[config.mk]
export PLATFORM = ihp-sg13g2
export DESIGN_NAME = ex_muldiv_unit
export DESIGN_NICKNAME = d
export VERILOG_FILES = /design/src/rtl/ex_muldiv_unit.sv
export SDC_FILE = /design/constraint.sdc
export NUM_CORES = 1
export LEC_CHECK = 0
export ABC_CLOCK_PERIOD_IN_PS = 4160
export BUFFER_PORTS_ARGS = -buffer_cell sg13g2_buf_2
export CORE_MARGIN = 35
export CORE_UTILIZATION = 35
export DETAILED_ROUTE_END_ITERATION = 7
export GPL_TIMING_DRIVEN = 1
export PLACE_DENSITY_LB_ADDON = 0.3
export SYNTH_ARGS = -nofsm -noshare
export SYNTH_HDL_FRONTEND = slang
export SYNTH_SLANG_ARGS = --single-unit
export TNS_END_PERCENT = 5
[constraint.sdc]
create_clock -name clk -period 4.16 [get_ports clk]
set_input_delay 0.832 -clock clk [delete_from_list [all_inputs] [get_ports clk]]
set_output_delay 0.832 -clock clk [all_outputs]
set_load 0.05 [all_outputs]
[src/rtl/ex_muldiv_unit.sv]
// Iterative MIPS multiply/divide unit: one shift-add or restoring shift-subtract
// step per cycle, results committed to the architectural HI/LO registers.
module ex_muldiv_unit #(
  parameter int WIDTH = 32,
  parameter int SIGNED_EN = 1,
  localparam int CNT_W = $clog2(WIDTH) + 1
) (
  input  logic             clk,
  input  logic             rst_n,
  input  logic             start,
  input  logic [1:0]       op,
  input  logic [WIDTH-1:0] op_a,
  input  logic [WIDTH-1:0] op_b,
  input  logic             flush,
  input  logic             hi_we,
  input  logic             lo_we,
  input  logic [WIDTH-1:0] wdata,
  output logic             busy,
  output logic             done,
  output logic             div_by_zero,
  output logic [WIDTH-1:0] hi,
  output logic [WIDTH-1:0] lo
);

  typedef enum logic [1:0] {
    ST_IDLE = 2'd0,
    ST_CALC = 2'd1,
    ST_DONE = 2'd2
  } state_t;

  state_t           state_r, state_nxt_s;
  logic [CNT_W-1:0] cnt_r;
  logic [WIDTH-1:0] acc_r, q_r, m_r, hi_r, lo_r;
  logic             is_div_r, neg_lo_r, neg_hi_r;
  logic             busy_r, done_r, dbz_r;

  logic             signed_op_s, a_neg_s, b_neg_s;
  logic             launch_s, dbz_launch_s, last_step_s;
  logic [WIDTH-1:0] a_mag_s, b_mag_s;
  logic [WIDTH:0]   mul_sum_s, div_shift_s;
  logic [WIDTH-1:0] acc_step_s, q_step_s, res_hi_s, res_lo_s;
  logic [2*WIDTH-1:0] prod_s, prod_fix_s;

  // Operand decode: magnitudes and launch qualification.
  always_comb begin
    signed_op_s  = (SIGNED_EN != 0) && !op[0];
    a_neg_s      = signed_op_s && op_a[WIDTH-1];
    b_neg_s      = signed_op_s && op_b[WIDTH-1];
    a_mag_s      = a_neg_s ? (~op_a + 1'b1) : op_a;
    b_mag_s      = b_neg_s ? (~op_b + 1'b1) : op_b;
    launch_s     = start && (state_r != ST_CALC) && !flush;
    dbz_launch_s = launch_s && op[1] && (op_b == {WIDTH{1'b0}});
    last_step_s  = (cnt_r == CNT_W'(1));
  end

  // One iteration step plus the sign-corrected result of the final step.
  always_comb begin
    mul_sum_s   = {1'b0, acc_r} + (q_r[0] ? {1'b0, m_r} : {(WIDTH+1){1'b0}});
    div_shift_s = {acc_r, q_r[WIDTH-1]};
    acc_step_s  = {WIDTH{1'b0}};
    q_step_s    = {WIDTH{1'b0}};
    res_hi_s    = {WIDTH{1'b0}};
    res_lo_s    = {WIDTH{1'b0}};
    if (is_div_r) begin
      // Partial remainder is < 2*divisor, so the low WIDTH bits of the difference are exact.
      if (div_shift_s >= {1'b0, m_r}) begin
        acc_step_s = div_shift_s[WIDTH-1:0] - m_r;
        q_step_s   = {q_r[WIDTH-2:0], 1'b1};
      end else begin
        acc_step_s = div_shift_s[WIDTH-1:0];
        q_step_s   = {q_r[WIDTH-2:0], 1'b0};
      end
    end else begin
      acc_step_s = mul_sum_s[WIDTH:1];
      q_step_s   = {mul_sum_s[0], q_r[WIDTH-1:1]};
    end
    prod_s     = {acc_step_s, q_step_s};
    prod_fix_s = neg_lo_r ? (~prod_s + 1'b1) : prod_s;
    if (is_div_r) begin
      res_lo_s = neg_lo_r ? (~q_step_s + 1'b1) : q_step_s;
      res_hi_s = neg_hi_r ? (~acc_step_s + 1'b1) : acc_step_s;
    end else begin
      res_hi_s = prod_fix_s[2*WIDTH-1:WIDTH];
      res_lo_s = prod_fix_s[WIDTH-1:0];
    end
  end

  // Next-state logic.
  always_comb begin
    state_nxt_s = state_r;
    case (state_r)
      ST_IDLE, ST_DONE: begin
        if (launch_s) begin
          state_nxt_s = dbz_launch_s ? ST_DONE : ST_CALC;
        end else begin
          state_nxt_s = ST_IDLE;
        end
      end
      ST_CALC: begin
        if (flush) begin
          state_nxt_s = ST_IDLE;
        end else if (last_step_s) begin
          state_nxt_s = ST_DONE;
        end else begin
          state_nxt_s = ST_CALC;
        end
      end
      default: state_nxt_s = ST_IDLE;
    endcase
  end

  // State register and registered status outputs.
  always_ff @(posedge clk or negedge rst_n) begin
    if (!rst_n) begin
      state_r <= ST_IDLE;
      busy_r  <= 1'b0;
      done_r  <= 1'b0;
      dbz_r   <= 1'b0;
    end else begin
      state_r <= state_nxt_s;
      busy_r  <= (state_nxt_s == ST_CALC);
      done_r  <= (state_nxt_s == ST_DONE);
      dbz_r   <= dbz_launch_s;
    end
  end

  // Datapath: operand capture, iteration, HI/LO commit and MTHI/MTLO writes.
  always_ff @(posedge clk or negedge rst_n) begin
    if (!rst_n) begin
      cnt_r    <= {CNT_W{1'b0}};
      acc_r    <= {WIDTH{1'b0}};
      q_r      <= {WIDTH{1'b0}};
      m_r      <= {WIDTH{1'b0}};
      hi_r     <= {WIDTH{1'b0}};
      lo_r     <= {WIDTH{1'b0}};
      is_div_r <= 1'b0;
      neg_lo_r <= 1'b0;
      neg_hi_r <= 1'b0;
    end else if (launch_s) begin
      acc_r    <= {WIDTH{1'b0}};
      is_div_r <= op[1];
      neg_lo_r <= a_neg_s ^ b_neg_s;
      cnt_r    <= dbz_launch_s ? {CNT_W{1'b0}} : CNT_W'(WIDTH);
      if (op[1]) begin
        q_r      <= a_mag_s;
        m_r      <= b_mag_s;
        neg_hi_r <= a_neg_s;
      end else begin
        q_r      <= b_mag_s;
        m_r      <= a_mag_s;
        neg_hi_r <= a_neg_s ^ b_neg_s;
      end
      if (dbz_launch_s) begin
        hi_r <= op_a;
        lo_r <= {WIDTH{1'b1}};
      end
    end else if (state_r == ST_CALC) begin
      if (flush) begin
        cnt_r <= {CNT_W{1'b0}};
      end else begin
        acc_r <= acc_step_s;
        q_r   <= q_step_s;
        cnt_r <= cnt_r - CNT_W'(1);
        if (last_step_s) begin
          hi_r <= res_hi_s;
          lo_r <= res_lo_s;
        end
      end
    end else if (!start) begin
      if (hi_we) hi_r <= wdata;
      if (lo_we) lo_r <= wdata;
    end
  end

  assign busy        = busy_r;
  assign done        = done_r;
  assign div_by_zero = dbz_r;
  assign hi          = hi_r;
  assign lo          = lo_r;

endmodule

[ihp-sg13g2_excerpts/config.mk]
# From ihp-sg13g2/config.mk (excerpt)
# A value set with ?= is a default, which the design's own settings replace.
export DONT_USE_CELLS += \
sg13g2_lgcp_1 \
sg13g2_sighold \
sg13g2_slgcp_1 \
sg13g2_dfrbp_2
export MIN_ROUTING_LAYER    ?= Metal2
export MAX_ROUTING_LAYER    ?= Metal5
[ihp-sg13g2_excerpts/tech.lef]
# From ihp-sg13g2/lef/sg13g2_tech.lef (excerpt)
LAYER Metal1
  TYPE ROUTING ;
  DIRECTION HORIZONTAL ;
  PITCH 0.42 ;
  WIDTH 0.16 ;
END Metal1
LAYER Metal2
  TYPE ROUTING ;
  DIRECTION VERTICAL ;
  PITCH 0.48 ;
  WIDTH 0.20 ;
END Metal2
LAYER Metal3
  TYPE ROUTING ;
  DIRECTION HORIZONTAL ;
  PITCH 0.42 ;
  WIDTH 0.20 ;
END Metal3
LAYER Metal4
  TYPE ROUTING ;
  DIRECTION VERTICAL ;
  PITCH 0.48 ;
  WIDTH 0.20 ;
END Metal4
LAYER Metal5
  TYPE ROUTING ;
  DIRECTION HORIZONTAL ;
  PITCH 0.42 ;
  WIDTH 0.20 ;
END Metal5
# From ihp-sg13g2/lef/sg13g2_stdcell.lef (excerpt)
SITE CoreSite
  CLASS CORE ;
  SIZE 0.48 BY 3.78 ;
END CoreSite
[ihp-sg13g2_excerpts/setRC.tcl]
# From ihp-sg13g2/setRC.tcl (excerpt)
# kohm/um and pF/um, for estimates until the routed wires are extracted.
set_layer_rc -layer Metal2 -resistance 2.53519E-03 -capacitance 1.69121E-04
set_layer_rc -layer Metal3 -resistance 1.54329E-03 -capacitance 1.82832E-04
set_layer_rc -layer Metal4 -resistance 6.31424E-04 -capacitance 1.66454E-04
set_layer_rc -layer Metal5 -resistance 6.84051E-04 -capacitance 8.57431E-05
set_wire_rc -signal -resistance 2.07259E-03 -capacitance 1.73072E-04
set_wire_rc -clock -resistance 2.48603E-03 -capacitance 1.44812E-04
[ihp-sg13g2_excerpts/cells.lib]
/* An excerpt, not the whole library; the values are those that the flow read. It holds, for a
   selection of cell families, the type with the most instances after synthesis of run 1. It also
   covers part of the worst setup path after synthesis of run 1. Delay tables are given for some
   arcs of that path. Everything else is left out. */
/* ihp-sg13g2/lib/sg13g2_stdcell_typ_1p20V_25C.lib */
library (sg13g2_stdcell_typ_1p20V_25C) {
  delay_model : table_lookup;
  capacitive_load_unit (1,pf);
  leakage_power_unit : "1pW";
  time_unit : "1ns";
  voltage_unit : "1V";
  nom_temperature : 25;
  nom_voltage : 1.2;
  operating_conditions (sg13g2_stdcell_typ_1p20V_25C) {
    process : 1;
    temperature : 25;
    voltage : 1.2;
  }
  lu_table_template (TIMING_DELAY_7x7ds1) {
    variable_1 : input_net_transition;
    variable_2 : total_output_net_capacitance;
  }
  cell (sg13g2_a21oi_1) {
    area : 9.072;
    cell_leakage_power : 114.477;
    pin (Y) {
      direction : "output";
      function : "!((A1*A2)+B1)";
      timing () {
        related_pin : "A2";
        timing_sense : negative_unate;
        timing_type : combinational;
        cell_fall (TIMING_DELAY_7x7ds1) {
          index_1 ("0.0186, 0.0966, 0.174, 0.3294, 0.6408, 1.263, 2.5074");
          index_2 ("0.001, 0.0234, 0.039, 0.0648, 0.108, 0.18, 0.3");
          values ( \
            "0.0437264, 0.138243, 0.202253, 0.307777, 0.484323, 0.777835, 1.26719", \
            "0.0725252, 0.175583, 0.240124, 0.345771, 0.522307, 0.816419, 1.30523", \
            "0.0914559, 0.207923, 0.275062, 0.381905, 0.558629, 0.85247, 1.34211", \
            "0.117786, 0.261257, 0.336195, 0.449849, 0.629933, 0.924408, 1.41415", \
            "0.153592, 0.344823, 0.436272, 0.566693, 0.762833, 1.06775, 1.55973", \
            "0.200996, 0.46861, 0.587389, 0.752247, 0.983912, 1.32493, 1.84301", \
            "0.265774, 0.637842, 0.805929, 1.027, 1.32473, 1.73945, 2.33171" \
          );
        }
      }
    }
    pin (A1) {
      direction : "input";
      capacitance : 0.00301392;
    }
    pin (A2) {
      direction : "input";
      capacitance : 0.00304949;
    }
    pin (B1) {
      direction : "input";
      capacitance : 0.00287829;
    }
  }
  cell (sg13g2_buf_1) {
    area : 7.2576;
    cell_leakage_power : 110.317;
    pin (X) {
      direction : "output";
      function : "A";
      timing () {
        related_pin : "A";
        timing_sense : positive_unate;
        timing_type : combinational;
        cell_fall (TIMING_DELAY_7x7ds1) {
          index_1 ("0.0186, 0.0966, 0.174, 0.3294, 0.6408, 1.263, 2.5074");
          index_2 ("0.001, 0.0234, 0.039, 0.0648, 0.108, 0.18, 0.3");
          values ( \
            "0.0526983, 0.107891, 0.142774, 0.200168, 0.296146, 0.455843, 0.722237", \
            "0.0854813, 0.142136, 0.177085, 0.234525, 0.330515, 0.491617, 0.756459", \
            "0.105421, 0.163464, 0.198522, 0.256115, 0.352066, 0.511884, 0.778005", \
            "0.132725, 0.194589, 0.229552, 0.287209, 0.383192, 0.54323, 0.809102", \
            "0.16867, 0.237272, 0.27227, 0.32979, 0.425438, 0.585066, 0.851331", \
            "0.212305, 0.292907, 0.329177, 0.387075, 0.482603, 0.641712, 0.908017", \
            "0.262584, 0.362418, 0.402889, 0.463657, 0.559591, 0.719389, 0.985341" \
          );
        }
      }
    }
    pin (A) {
      direction : "input";
      capacitance : 0.00226339;
    }
  }
  cell (sg13g2_nand2_1) {
    area : 7.2576;
    cell_leakage_power : 81.2456;
    pin (Y) {
      direction : "output";
      function : "!(A*B)";
    }
    pin (A) {
      direction : "input";
      capacitance : 0.00288593;
    }
    pin (B) {
      direction : "input";
      capacitance : 0.00297812;
    }
  }
  cell (sg13g2_nor2_1) {
    area : 7.2576;
    cell_leakage_power : 82.9235;
    pin (Y) {
      direction : "output";
      function : "!(A+B)";
    }
    pin (A) {
      direction : "input";
      capacitance : 0.00304068;
    }
    pin (B) {
      direction : "input";
      capacitance : 0.00291906;
    }
  }
  cell (sg13g2_o21ai_1) {
    area : 9.072;
    cell_leakage_power : 126.64;
    pin (Y) {
      direction : "output";
      function : "!((A1+A2)*B1)";
    }
    pin (A1) {
      direction : "input";
      capacitance : 0.00337155;
    }
    pin (A2) {
      direction : "input";
      capacitance : 0.0033406;
    }
    pin (B1) {
      direction : "input";
      capacitance : 0.00320963;
    }
  }
  cell (sg13g2_or3_1) {
    area : 12.7008;
    pin (X) {
      direction : "output";
      function : "(A+B+C)";
      timing () {
        related_pin : "C";
        timing_sense : positive_unate;
        timing_type : combinational;
        cell_fall (TIMING_DELAY_7x7ds1) {
          index_1 ("0.0186, 0.0966, 0.174, 0.3294, 0.6408, 1.263, 2.5074");
          index_2 ("0.001, 0.0234, 0.039, 0.0648, 0.108, 0.18, 0.3");
          values ( \
            "0.11264, 0.18736, 0.225768, 0.284654, 0.381402, 0.541525, 0.807811", \
            "0.141305, 0.216676, 0.254781, 0.314059, 0.410709, 0.570823, 0.837259", \
            "0.164365, 0.241043, 0.27962, 0.339115, 0.436031, 0.596188, 0.862563", \
            "0.199386, 0.278259, 0.316905, 0.37684, 0.474305, 0.634851, 0.901166", \
            "0.247848, 0.333104, 0.372336, 0.432446, 0.529649, 0.690653, 0.957826", \
            "0.310212, 0.407046, 0.448191, 0.509213, 0.606431, 0.766258, 1.0334", \
            "0.393843, 0.510343, 0.555991, 0.619816, 0.718433, 0.879112, 1.14576" \
          );
        }
      }
    }
    pin (A) {
      direction : "input";
      capacitance : 0.00259423;
    }
    pin (B) {
      direction : "input";
      capacitance : 0.00252763;
    }
    pin (C) {
      direction : "input";
      capacitance : 0.00240308;
    }
  }
}
# ---- Use of the excerpt's cells after synthesis of run 1
# cell n total_area_um2
set synth_cells_by_type {}
lappend synth_cells_by_type {nand2_1 350 2540.2}
lappend synth_cells_by_type {o21ai_1 322 2921.2}
lappend synth_cells_by_type {buf_1 221 1603.9}
lappend synth_cells_by_type {a21oi_1 214 1941.4}
lappend synth_cells_by_type {nor2_1 208 1509.6}
lappend synth_cells_by_type {or3_1 18 228.6}
lappend synth_cells_by_type {{other types (34)} 1546 24838.6}
lappend synth_cells_by_type {total 2879 35583.5}

# ---- Worst setup path after synthesis of run 1, arc by arc
# Ideal clock, no wire load.
dict set report synth_path_start {
  kind {input to register}
  port_arrival_ns 0.8320
}
# cell pins edge_in_out input_transition_ns load_pF arc_delay_ns t_out_ns
set synth_arcs {}
lappend synth_arcs {buf_4 A->X fall->fall 0.0000 0.0148 0.0631 0.8951}
lappend synth_arcs {or4_1 B->X fall->fall 0.0259 0.0026 0.1899 1.0850}
lappend synth_arcs {buf_2 A->X fall->fall 0.0407 0.0114 0.0853 1.1703}
lappend synth_arcs {nor4_2 C->Y fall->rise 0.0314 0.0092 0.1448 1.3151}
lappend synth_arcs {nand3b_1 B->Y rise->fall 0.1395 0.0026 0.1012 1.4163}
lappend synth_arcs {buf_2 A->X fall->fall 0.0627 0.0110 0.0952 1.5115}
lappend synth_arcs {nor4_2 D->Y fall->rise 0.0316 0.0116 0.1309 1.6424}
lappend synth_arcs {and3_2 B->X rise->rise 0.1596 0.0087 0.1899 1.8323}
lappend synth_arcs {nand2b_2 B->Y rise->fall 0.0470 0.0111 0.0592 1.8915}
lappend synth_arcs {or4_1 D->X fall->fall 0.0502 0.0022 0.1560 2.0475}
lappend synth_arcs {buf_1 A->X fall->fall 0.0397 0.0083 0.0797 2.1272}
lappend synth_arcs {or3_1 C->X fall->fall 0.0362 0.0026 0.1244 2.2516}
lappend synth_arcs {buf_2 A->X fall->fall 0.0331 0.0083 0.0777 2.3293}
lappend synth_arcs {or3_1 C->X fall->fall 0.0268 0.0026 0.1209 2.4502}
lappend synth_arcs {buf_2 A->X fall->fall 0.0331 0.0110 0.0813 2.5316}
lappend synth_arcs {nor4_2 D->Y fall->rise 0.0307 0.0057 0.0947 2.6262}
lappend synth_arcs {nor2b_2 B_N->Y rise->rise 0.1132 0.0091 0.1459 2.7722}
lappend synth_arcs {a21oi_1 A2->Y rise->fall 0.0573 0.0051 0.0760 2.8481}
lappend synth_arcs {xnor2_1 B->Y fall->fall 0.0534 0.0061 0.1073 2.9554}
lappend synth_arcs {mux2_1 A1->X fall->fall 0.0573 0.0030 0.1193 3.0747}
lappend synth_arcs {a221oi_1 A2->Y fall->rise 0.0359 0.0014 0.1290 3.2037}
dict set report synth_capture {
  t_arrival_ns 3.2037
  required_ns 4.0210
  path_slack_ns 0.8173
}

==> results of run 1 <==
[critical path: cells and delay by family, from the launching register on]
family                 cells  cell delay, ps
AO/OA/AOI/OAI              8            1440
XOR/XNOR                   1             180
buffers and inverters      3             620
AND/OR/NAND/NOR            5            1080
flip-flops                 1             290
[layer usage]
layer,vias to the layer above,GRT usage (%),part of all wire (%)
Metal4,29,0.578,7.4
Metal1,10200,-,-
Metal5,-,0,0.20
Metal2,10300,22.2,49
Metal3,1104,14.0,44
[flip-flops by register name (all words and copies together), names as in the netlist]
register and flops:
lo 32, div_by_zero 1, neg_lo_r 1, m_r 32, state_r 1, q_r 32
done 1, is_div_r 1, neg_hi_r 1, cnt_r 6, acc_r 32, hi 32
[how the worst max path moves through the flow]
stage / startpoint / endpoint / slack (ps)
2_1_floorplan: op_a[0] / q_r[30]$_DFFE_PN0P_ / 820
3_3_place_gp: op_b[0] / lo[14]$_DFFE_PN0P_ / 450
3_5_place_dp: op_b[0] / lo[15]$_DFFE_PN0P_ / 330
4_1_cts: acc_r[25]$_DFFE_PN0P_ / hi[20]$_DFFE_PN0P_ / 530
5_1_grt: acc_r[25]$_DFFE_PN0P_ / hi[12]$_DFFE_PN0P_ / 160
6_report: acc_r[25]$_DFFE_PN0P_ / hi[20]$_DFFE_PN0P_ / 440
[synthesized netlist by cell type, drive strengths merged]
| cell | n |
|---|---|
| nand4 | 40 |
| or2 | 34 |
| mux2 | 89 |
| and2 | 66 |
| nand2b | 83 |
| nor4 | 39 |
| or3 | 18 |
| dfrbpq | 172 |
| and3 | 30 |
| a221oi | 91 |
| and4 | 25 |
| xnor2 | 119 |
| o21ai | 322 |
| a21o | 83 |
| buf | 385 |
| nor2 | 209 |
| inv | 118 |
| xor2 | 90 |
| nor3 | 63 |
| or4 | 13 |
| a22oi | 62 |
| nand3b | 19 |
| a21oi | 218 |
| nand3 | 70 |
| nand2 | 354 |
| nor2b | 67 |
[layout make-up]
class / count / area (µm²)
fillers: 6573 / 62200
multi-input cells: 2204 / 22700
flip-flops and latches: 172 / 8430
repair buffers: 472 / 3750
clock buffers: 49 / 2220
inverters: 118 / 651
clock inverters: 12 / 65.3
[through the flow]
| stage | setup slack (ps) | instance area [µm²] | hold WS, ps |
|---|---|---|---|
| detailed placement | 333 | 35500 | 284 |
| CTS | 532 | 37800 | 289 |
| floorplan | 817 | 35600 | 282 |
| finish | 443 | 37800 | 285 |
| global placement | 449 | 35500 | 277 |
| global route | 158 | 37800 | 303 |
[cells by family after synthesis]
family                 Yosys count
buffers and inverters          503
multiplexers                    89
AO/OA/AOI/OAI                  776
AND/OR/NAND/NOR               1130
flip-flops                     172
XOR/XNOR                       209
[power by group through the flow]
stage          clock (W)  combinational (W)  sequential [W]
3_3_place_gp           0            0.00667         0.00360
5_1_grt          0.00248            0.00743         0.00367
6_report         0.00241            0.00687         0.00360
3_5_place_dp           0            0.00673         0.00361
4_1_cts          0.00241            0.00677         0.00360
2_1_floorplan          0            0.00500         0.00375
==> summary.txt, run 1 <==
Timing
  – Normalized max-slew margin: 78.9%
  – Hold Violations, Final: 0
  – RSZ-0062 raised after global routing: false
  – Fin Clk Skew: 8.78 ps
  – Fin crit share: 89.4%
  – Endpoints failing setup: 0
  – Fmax: 269 MHz
  – Worst-Margin Slew: 530 ps
  – Max-fanout violation count: 1
  – Final max-slew violation count: 0
  – Crit path time final: 3720 ps
  – Post-Route Setup TNS: 0 ps

Setup path
  – Worst Path Required: 4340 ps
  – Arrival @ worst endpoint: 3890 ps
  – R2R Setup Slk: 440 ps
  – Slowest stage delay, CP: 390 ps
  – Critical Path, Cell by Cell: buf_1, inv_1, a221oi_1, a21o_1, a22oi_1, and4_1, a21oi_1, buf_1, a21oi_1, nor4_2, nand2_2, nor3_2, nand4_1, o21ai_1, xnor2_1, a21oi_1, a21o_1
  – FF-to-FF path depth: 17
  – Worst r2r src: acc_r[25]$_DFFE_PN0P_
  – Crit-path max FO: 8
  – Slowest-stage cell, CP: a21oi_1
  – Worst setup EP type: register
  – Most frequent CP cell: a21oi_1
  – FF-to-FF End: hi[20]$_DFFE_PN0P_
  – Startpoint Class: register
  – WS Path Type: register to register

CTS
  – CTS tree: done
  – PostCTS Resize Cnt: 0
  – Worst-Skew Late Latency: 300 ps
  – CTS Buf Count: 49
  – CTS clk-pin slew, worst paths: 20 ps
  – Post-CTS Setup Bufs: 0
  – H-tree Lvls: 5
  – Clock sink total: 172
  – Root buffer cell: buf_16
  – Clock tree buffer depth: 3
  – Cts hold-fix bufs: 0

Synthesis
  – Synthesized Nets: 2983
  – Share of synthesized cell area in and, or, nand and nor gates: 28.3%
  – Number of synthesized register bits: 172
  – Yosys Warn Count: 1
  – Largest family of logic cells by synthesized area: simple AND/OR/NAND/NOR gates
  – Mapped Cells: 2879
  – Xor/xnor cell area share of the yosys netlist: 8.53%
  – Mux cell area share after synthesis: 4.54%
  – Complex-gate fraction of the synthesized area: 22.4%
  – Post-synthesis sequential area ratio: 23.7%
  – Count of unique library cells instantiated by Yosys: 40
  – Syn_area_per_cell: 12.4 µm²
  – Synth area leader: dfrbpq_1
  – Mapped cell area: 0.0356 mm²
  – Area share of the largest cell type after synthesis: 23.7%
  – Ranking of synthesized cells by area: dfrbpq_1 (24%), o21ai_1 (8.2%), nand2_1 (7.1%)

Power
  – Comb power frac: 53.3%
  – Static Leak: 4050 nW
  – PwrDens: 341 mW/mm²
  – Switch share: 44.1%
  – Part of the power in registers: 28.0%
  – Peak supply drop: 8600 µV
  – Tot Pwr: 0.0129 W
  – Pint: 0.00720 W
  – Clock power share: 18.7%
  – Sw Pwr: 0.00568 W

Finish
  – Post-Layout Cell Count: 3027
  – Area Overhead vs Synth: 6.26%
  – Share of cells above drive strength 1: 9.02%
  – Commonest cells after routing, fill and taps aside: nand2_1 (350), o21ai_1 (322), buf_1 (295)
  – Most common cell after layout, fill and taps aside: nand2_1
  – Nets: 3121
  – Core Util, Final: 37.8%
  – Antenna Cells: 0

Drt
  – # DRC: 0
  – Post-Route WL: 109000 µm
  – Wirelength per Cell: 36.2 µm
  – Via count: 21600
  – Metal2 WL: 53200 µm
  – Antenna viol nets, final: 0
  – Routed wl Metal3: 47900 µm
  – Metal4 Wirelength: 8120 µm
  – Vias per inst: 7.15
  – First-pass iteration count of the detailed router: 5
  – Initial drt markers: 1681

Global route
  – Antenna violations before repair: 0
  – Vias in the first global route: 20500
  – GR Overflow Total: 0
  – GRT Total Usage: 8.99%
  – First-pass GRT wire length: 158000 µm
  – Largest net degree at the start of global routing: 17

Die
  – Tapcell Cnt: 0
  – Core ar.: 0.100 mm²
  – Starting Density: 35.6%
  – Die ar.: 0.151 mm²
  – I/O pins: 171
  – Die W: 389 µm
  – Row count: 83
  – Die height: 389 µm

Placement
  – DP HPWL: 92700 µm
  – I/O Buffers: 170
  – RD Place Congestion: 0.552
  – Placed Cells: 2966

Status
  – Status: complete, but fails checks
  – Failing checks: max-fanout violations

Min path
  – Worst Hold Endpoint: hi[19]$_DFFE_PN0P_
  – Worst hold path type: register to register
  – Hold Crit Depth: 2
  – Min-Delay Startpoint: hi[19]$_DFFE_PN0P_

Flow run
  – Maxcap violations: 0
No activity file was read; power rests on OpenSTA's default activity.
==> run 2, diff against run 1 <==
CORE_ASPECT_RATIO = 0.8   (was unset)
==> run 2 against run 1 <==
- the flow still finishes with violations (max-fanout violations)
- first-iteration DRC count shrank 5.1%
- critical endpoint is now hi[13]$_DFFE_PN0P_
- non-clock buffer count grew 10
- combinational power rose by 1%
- cell area is 0.29% higher
- setup slack got worse by 130 ps
- final cell count increased by 0.33%
- die area up 0.18%
- utilization grew 0.25 points
- critical path depth is 2 lower
- clock power about the same
==> summary.txt, run 2 (same netlist as run 1, synthesis figures left out) <==
Die
  – I/O pins: 171
  – Tapcell Cnt: 0
  – Starting Density: 35.7%
  – Core ar.: 0.0996 mm²
  – Die ar.: 0.151 mm²
  – Row count: 74
  – Die height: 355 µm
  – Die W: 427 µm

Timing
  – RSZ-0062 raised after global routing: false
  – Fmax: 260 MHz
  – Max-fanout violation count: 1
  – Final max-slew violation count: 0
  – Fin Clk Skew: 27.8 ps
  – Hold Violations, Final: 0
  – Worst-Margin Slew: 577 ps
  – Crit path time final: 3850 ps
  – Fin crit share: 92.5%
  – Endpoints failing setup: 0
  – Normalized max-slew margin: 77.0%
  – Post-Route Setup TNS: 0 ps
  – Setup ws final: 312 ps

Placement
  – I/O Buffers: 170
  – RD Place Congestion: 0.598
  – DP HPWL: 94100 µm
  – Post-place setup slack: 205 ps
  – Placed Cells: 2976
  – Cell Area, Placed: 0.0356 mm²

Finish
  – Post-Layout Cell Count: 3037
  – Share of cells above drive strength 1: 9.19%
  – Area Overhead vs Synth: 6.56%
  – Final std cell area, no fill: 0.0379 mm²
  – Fillers: 6538
  – Commonest cells after routing, fill and taps aside: nand2_1 (350), o21ai_1 (322), buf_1 (299)
  – Antenna Cells: 0
  – Nets: 3131
  – Most common cell after layout, fill and taps aside: nand2_1

Drt
  – # DRC: 0
  – Antenna viol nets, final: 0
  – Wirelength per Cell: 36.4 µm
  – Post-Route WL: 111000 µm
  – Vias per inst: 6.99
  – First-pass iteration count of the detailed router: 5
  – Initial drt markers: 1596
  – Via count: 21200

Min path
  – Worst hold path type: register to register

Global route
  – Vias in the first global route: 21400
  – First-pass GRT wire length: 160000 µm
  – Antenna violations before repair: 0
  – GRT Total Usage: 9.12%
  – GR Overflow Total: 0
  – Largest net degree at the start of global routing: 17

CTS
  – H-tree Lvls: 5
  – Clock sink total: 172
  – Clock tree buffer depth: 3
  – Root buffer cell: buf_16
  – CTS clk-pin slew, worst paths: 20 ps
  – CTS Buf Count: 49
  – Cts hold-fix bufs: 0
  – CTS tree: done
  – Worst-Skew Late Latency: 310 ps
  – Post-CTS Setup Bufs: 0
  – PostCTS Resize Cnt: 0

Flow run
  – Maxcap violations: 0

Setup path
  – Worst setup EP type: register
  – WS Path Type: register to register
  – Startpoint Class: register
  – Arrival @ worst endpoint: 4020 ps
  – Crit-path max FO: 8
  – Worst Path Required: 4330 ps

Power
  – Static Leak: 4020 nW
  – PwrDens: 342 mW/mm²
  – Peak supply drop: 11500 µV
  – Clock power share: 18.6%
  – Sw Pwr: 0.00575 W
  – Pint: 0.00723 W
  – Tot Pwr: 0.0130 W
  – Part of the power in registers: 27.8%
  – Switch share: 44.3%
  – Comb power frac: 53.7%

Status
  – Status: complete, but fails checks
  – Failing checks: max-fanout violations
==> run 2: cell types whose count changed in the layout (fill, tap and decap cells not counted), sizes merged <==
cell,change
buf,+10
==> run 2: area by class of cell <==
type,count,area (µm²),share of cell area [%]
Clock buffer,49,2220,5.86
Clock inverter,12,65.3,0.172
Inverter,118,651,1.72
Multi-Input combinational cell,2204,22700,59.9
Sequential cell,172,8430,22.2
Timing Repair Buffer,482,3860,10.2
==> run 2: power by group through the flow <==
stage | sequential (W) | clock, W | combinational (W)
detailed placement | 0.00361 | 0 | 0.00676
global route | 0.00367 | 0.00249 | 0.00751
CTS | 0.00360 | 0.00241 | 0.00679
floorplan | 0.00375 | 0 | 0.00500
finish | 0.00361 | 0.00241 | 0.00697
global placement | 0.00359 | 0 | 0.00668
==> run 2: worst max-delay path: stages, from the launching register on <==
cell and delay, ps:
dfrbpq_1 290, xor2_1 170, nor3_2 300, nand4_1 200, a21oi_1 170, a221oi_1 190
a21oi_1 470, buf_1 240, o21ai_1 80, a21oi_1 270, a21oi_1 210, o21ai_1 390
a22oi_1 140, xnor2_1 120, o21ai_1 320, a21oi_1 140
==> run 2: path summary, 6_finish.rpt <==
path	start	to	slack, ps	depth (start not counted)
min in group asynchronous	rst_n	q_r[6]$_DFFE_PN0P_	790	1
setup reg to reg	m_r[30]$_DFFE_PN0P_	hi[13]$_DFFE_PN0P_	310	15
setup / recovery	m_r[30]$_DFFE_PN0P_	hi[13]$_DFFE_PN0P_	310	15
hold / removal	hi[1]$_DFFE_PN0P_	hi[1]$_DFFE_PN0P_	280	2
max in group asynchronous	rst_n	q_r[27]$_DFFE_PN0P_	2340	5
hold reg to reg	hi[1]$_DFFE_PN0P_	hi[1]$_DFFE_PN0P_	280	2
==> run 2: metal layers <==
layer   GRT usage, %  vias to the layer above  routed length, µm
Metal3          18.0                      859              58800
Metal1             -                    10200                  -
Metal4         0.120                       44               4500
Metal5        0.0957                        -                604
Metal2          18.2                    10100              46700
==> run 2: metrics by stage <==
stage               utilization [%]  hold WS, ps
global route                   38.1          302
finish                         38.1          282
detailed placement             35.8          277
global placement               35.8          275
floorplan                         -          282
CTS                            38.1          283
==> run 3, diff against run 2 <==
ABC_AREA = 1   (was unset)
CELL_PAD_IN_SITES_DETAIL_PLACEMENT = 1   (was unset)
CELL_PAD_IN_SITES_GLOBAL_PLACEMENT = 1   (was unset)
==> run 3 against run 2 <==
- the run ends with max-fanout violations, negative setup slack unresolved
- non-clock buffer count is 271 higher
- combinational power rose by 8.5%
- register-to-register slack worse by 430 ps
- area after synthesis down 17%
- global-route usage is 0.75 points higher
- critical path depth rose by 33
- fmax is 10% lower
- synthesized cell count decreased by 15%
- via count fell by 12%
- hold slack improved by 9.8 ps
- critical path type unchanged
- critical endpoint is now hi[17]$_DFFE_PN0P_
==> summary.txt, run 3 <==
Synthesis
  – Mux cell area share after synthesis: 0%
  – Share of synthesized cell area in and, or, nand and nor gates: 32.5%
  – Complex-gate fraction of the synthesized area: 19.7%
  – Xor/xnor cell area share of the yosys netlist: 4.57%
  – Synthesized Nets: 2558
  – Synth area leader: dfrbpq_1
  – Count of unique library cells instantiated by Yosys: 38
  – Post-synthesis sequential area ratio: 28.5%
  – Syn_area_per_cell: 12.0 µm²
  – Mapped cell area: 0.0296 mm²
  – Number of synthesized register bits: 172
  – Yosys Warn Count: 1
  – Top FF cell, synth: dfrbpq_1
  – Ranking of synthesized cells by area: dfrbpq_1 (29%), nand2_1 (11%), a21oi_1 (8.4%)
  – Area share of the largest cell type after synthesis: 28.5%
  – Dominant cell by count in the synthesized netlist: nand2_1
  – Largest family of logic cells by synthesized area: simple AND/OR/NAND/NOR gates
  – Mapped Cells: 2454
  – Synth cell count leaders: nand2_1 (434), a21oi_1 (273), inv_1 (269)

Timing
  – Setup ws final: -114 ps
  – Hold Violations, Final: 0
  – Final max-slew violation count: 0
  – Crit path time final: 4270 ps
  – Fin crit share: 103%
  – Max-fanout violation count: 1
  – Normalized max-slew margin: 80.0%
  – Worst-Margin Slew: 500 ps
  – Fmax: 234 MHz
  – RSZ-0062 raised after global routing: true
  – Endpoints failing setup: 63
  – Fin Clk Skew: 5.06 ps

CTS
  – CTS Buf Count: 49
  – Clock sink total: 172
  – Root buffer cell: buf_16
  – Cts hold-fix bufs: 0
  – H-tree Lvls: 5
  – Worst-Skew Late Latency: 300 ps
  – Clock tree buffer depth: 3
  – CTS tree: done
  – CTS clk-pin slew, worst paths: 20 ps

Power
  – PwrDens: 374 mW/mm²
  – Peak supply drop: 11700 µV
  – Static Leak: 2830 nW
  – Tot Pwr: 0.0135 W

Min path
  – Min-Delay Startpoint: acc_r[19]$_DFFE_PN0P_
  – Worst hold path type: register to register

Drt
  – Post-Route WL: 101000 µm
  – Wirelength per Cell: 32.5 µm
  – Vias per inst: 6.05
  – Metal2 WL: 53800 µm
  – Metal4 Wirelength: 3370 µm
  – Via count: 18800
  – Highest Signal Layer: Metal5
  – # DRC: 0
  – Routed wl Metal3: 43200 µm
  – First-pass iteration count of the detailed router: 4
  – Antenna viol nets, final: 0
  – Initial drt markers: 898

Setup path
  – Slowest-stage cell, CP: o21ai_1
  – Critical path buffers and inverters: 4
  – Crit-path max FO: 4
  – Worst setup EP type: register
  – WS Path Type: register to register
  – Largest delay contributor family on the critical path: simple AND/OR/NAND/NOR gates
  – Slowest stage delay, CP: 210 ps
  – Worst Path Required: 4320 ps
  – Setup crit start: m_r[1]$_DFFE_PN0P_
  – Startpoint Class: register
  – Worst r2r src: m_r[1]$_DFFE_PN0P_
  – Most frequent CP cell: nand2_2
  – Arrival @ worst endpoint: 4430 ps

Die
  – Starting Density: 35.4%
  – Die W: 395 µm
  – Die height: 330 µm
  – Tapcell Cnt: 0
  – I/O pins: 171
  – Row count: 68
  – Core ar.: 0.0834 mm²
  – Die ar.: 0.130 mm²

Global route
  – First-pass GRT wire length: 147000 µm
  – Antenna violations before repair: 0
  – GR Overflow Total: 0
  – GRT Total Usage: 9.87%
  – Largest net degree at the start of global routing: 17
  – Vias in the first global route: 19600

Finish
  – Area Overhead vs Synth: 22.5%
  – Share of cells above drive strength 1: 19.2%
  – Nets: 3198
  – Antenna Cells: 0
  – Core Util, Final: 43.4%
  – Final std cell area, no fill: 0.0362 mm²
  – Commonest cells after routing, fill and taps aside: buf_1 (480), nand2_1 (417), inv_1 (274)
  – Most common cell after layout, fill and taps aside: buf_1

Placement
  – Cell Area, Placed: 0.0320 mm²
  – DP HPWL: 83600 µm
  – I/O Buffers: 170
  – RD Place Congestion: 0.526
  – Post-place setup slack: -644 ps

Status
  – Failing checks: max-fanout violations, negative setup slack
  – Status: complete, but fails checks

Flow run
  – Maxcap violations: 0
run 3: cell count changes in the layout (fill, tap and decap cells not counted), moves of 38 or more:
cell      before  now
a21o_1        83   36
a221oi_1      91   22
nand3_1       70  171
a21oi_1      214  252
o21ai_1      322  215
nor2_2         1   40
nand2_1      350  417
xnor2_1      119   71
xor2_1        90   22
mux2_1        89    0
and2_1        66    4
nand2_2        4  108
buf_1        299  480
inv_1        125  274
run 3: final timing paths:
| check | end | slack, ps | cells after the start |
|---|---|---|---|
| max | hi[17]$_DFFE_PN0P_ | -110 | 48 |
| max reg2reg | hi[17]$_DFFE_PN0P_ | -110 | 48 |
| min in group asynchronous | q_r[23]$_DFFE_PN0P_ | 830 | 1 |
| max in group asynchronous | hi[30]$_DFFE_PN0P_ | 2320 | 5 |
| min reg2reg | acc_r[19]$_DFFE_PN0P_ | 290 | 2 |
| min | acc_r[19]$_DFFE_PN0P_ | 290 | 2 |
run 3: what timing repair did:
item                       in CTS  in global routing
resized for setup              55                 76
setup buffers                 155                 46
pin swaps                      27                 62
setup endpoints to repair      64                 85
run 3: metrics by stage:
| stage | TNS (ps) | hold slack (ps) | cells |
|---|---|---|---|
| floorplan | 0 | 268 | 2454 |
| global placement | -30400 | 280 | 2880 |
| detailed placement | -37930 | 285 | 2880 |
| CTS | -452 | 292 | 3096 |
| global route | -24680 | 305 | 3104 |
| finish | -3150 | 292 | 3104 |
run 3: layer usage:
layer	global-route usage, %	up-vias
Metal5	0.0732	-
Metal2	24.1	8894
Metal1	-	9389
Metal4	0.420	18
Metal3	15.7	468
run 3: worst reg2reg max path, delay by kind of cell (launching register included):
family / cells / stage delay [ps]
buf+inv: 4 / 380
compound gates: 5 / 750
simple gates: 38 / 2690
xor+xnor: 1 / 130
flops: 1 / 190
run 3: cell families (layout without fill, tap and decap cells):
logic type / Yosys count / count (layout)
AND/OR/NAND/NOR: 1127 / 1127
AO/OA/AOI/OAI: 598 / 598
buffers and inverters: 464 / 1114
flip-flops: 172 / 172
XOR/XNOR: 93 / 93
run 3: area by class of cell:
class	instances	area (µm²)
Timing Repair Buffer	753	6650
Sequential cell	172	8430
Inverter	300	1790
Clock buffer	49	2220
Fill cell	6426	47200
Multi-Input combinational cell	1818	17100
Clock inverter	12	65.3
run 3: report_power, final:
part           switching, W  internal, W
logic               0.00486      0.00270
clock network      0.000698      0.00171
registers          0.000369      0.00320
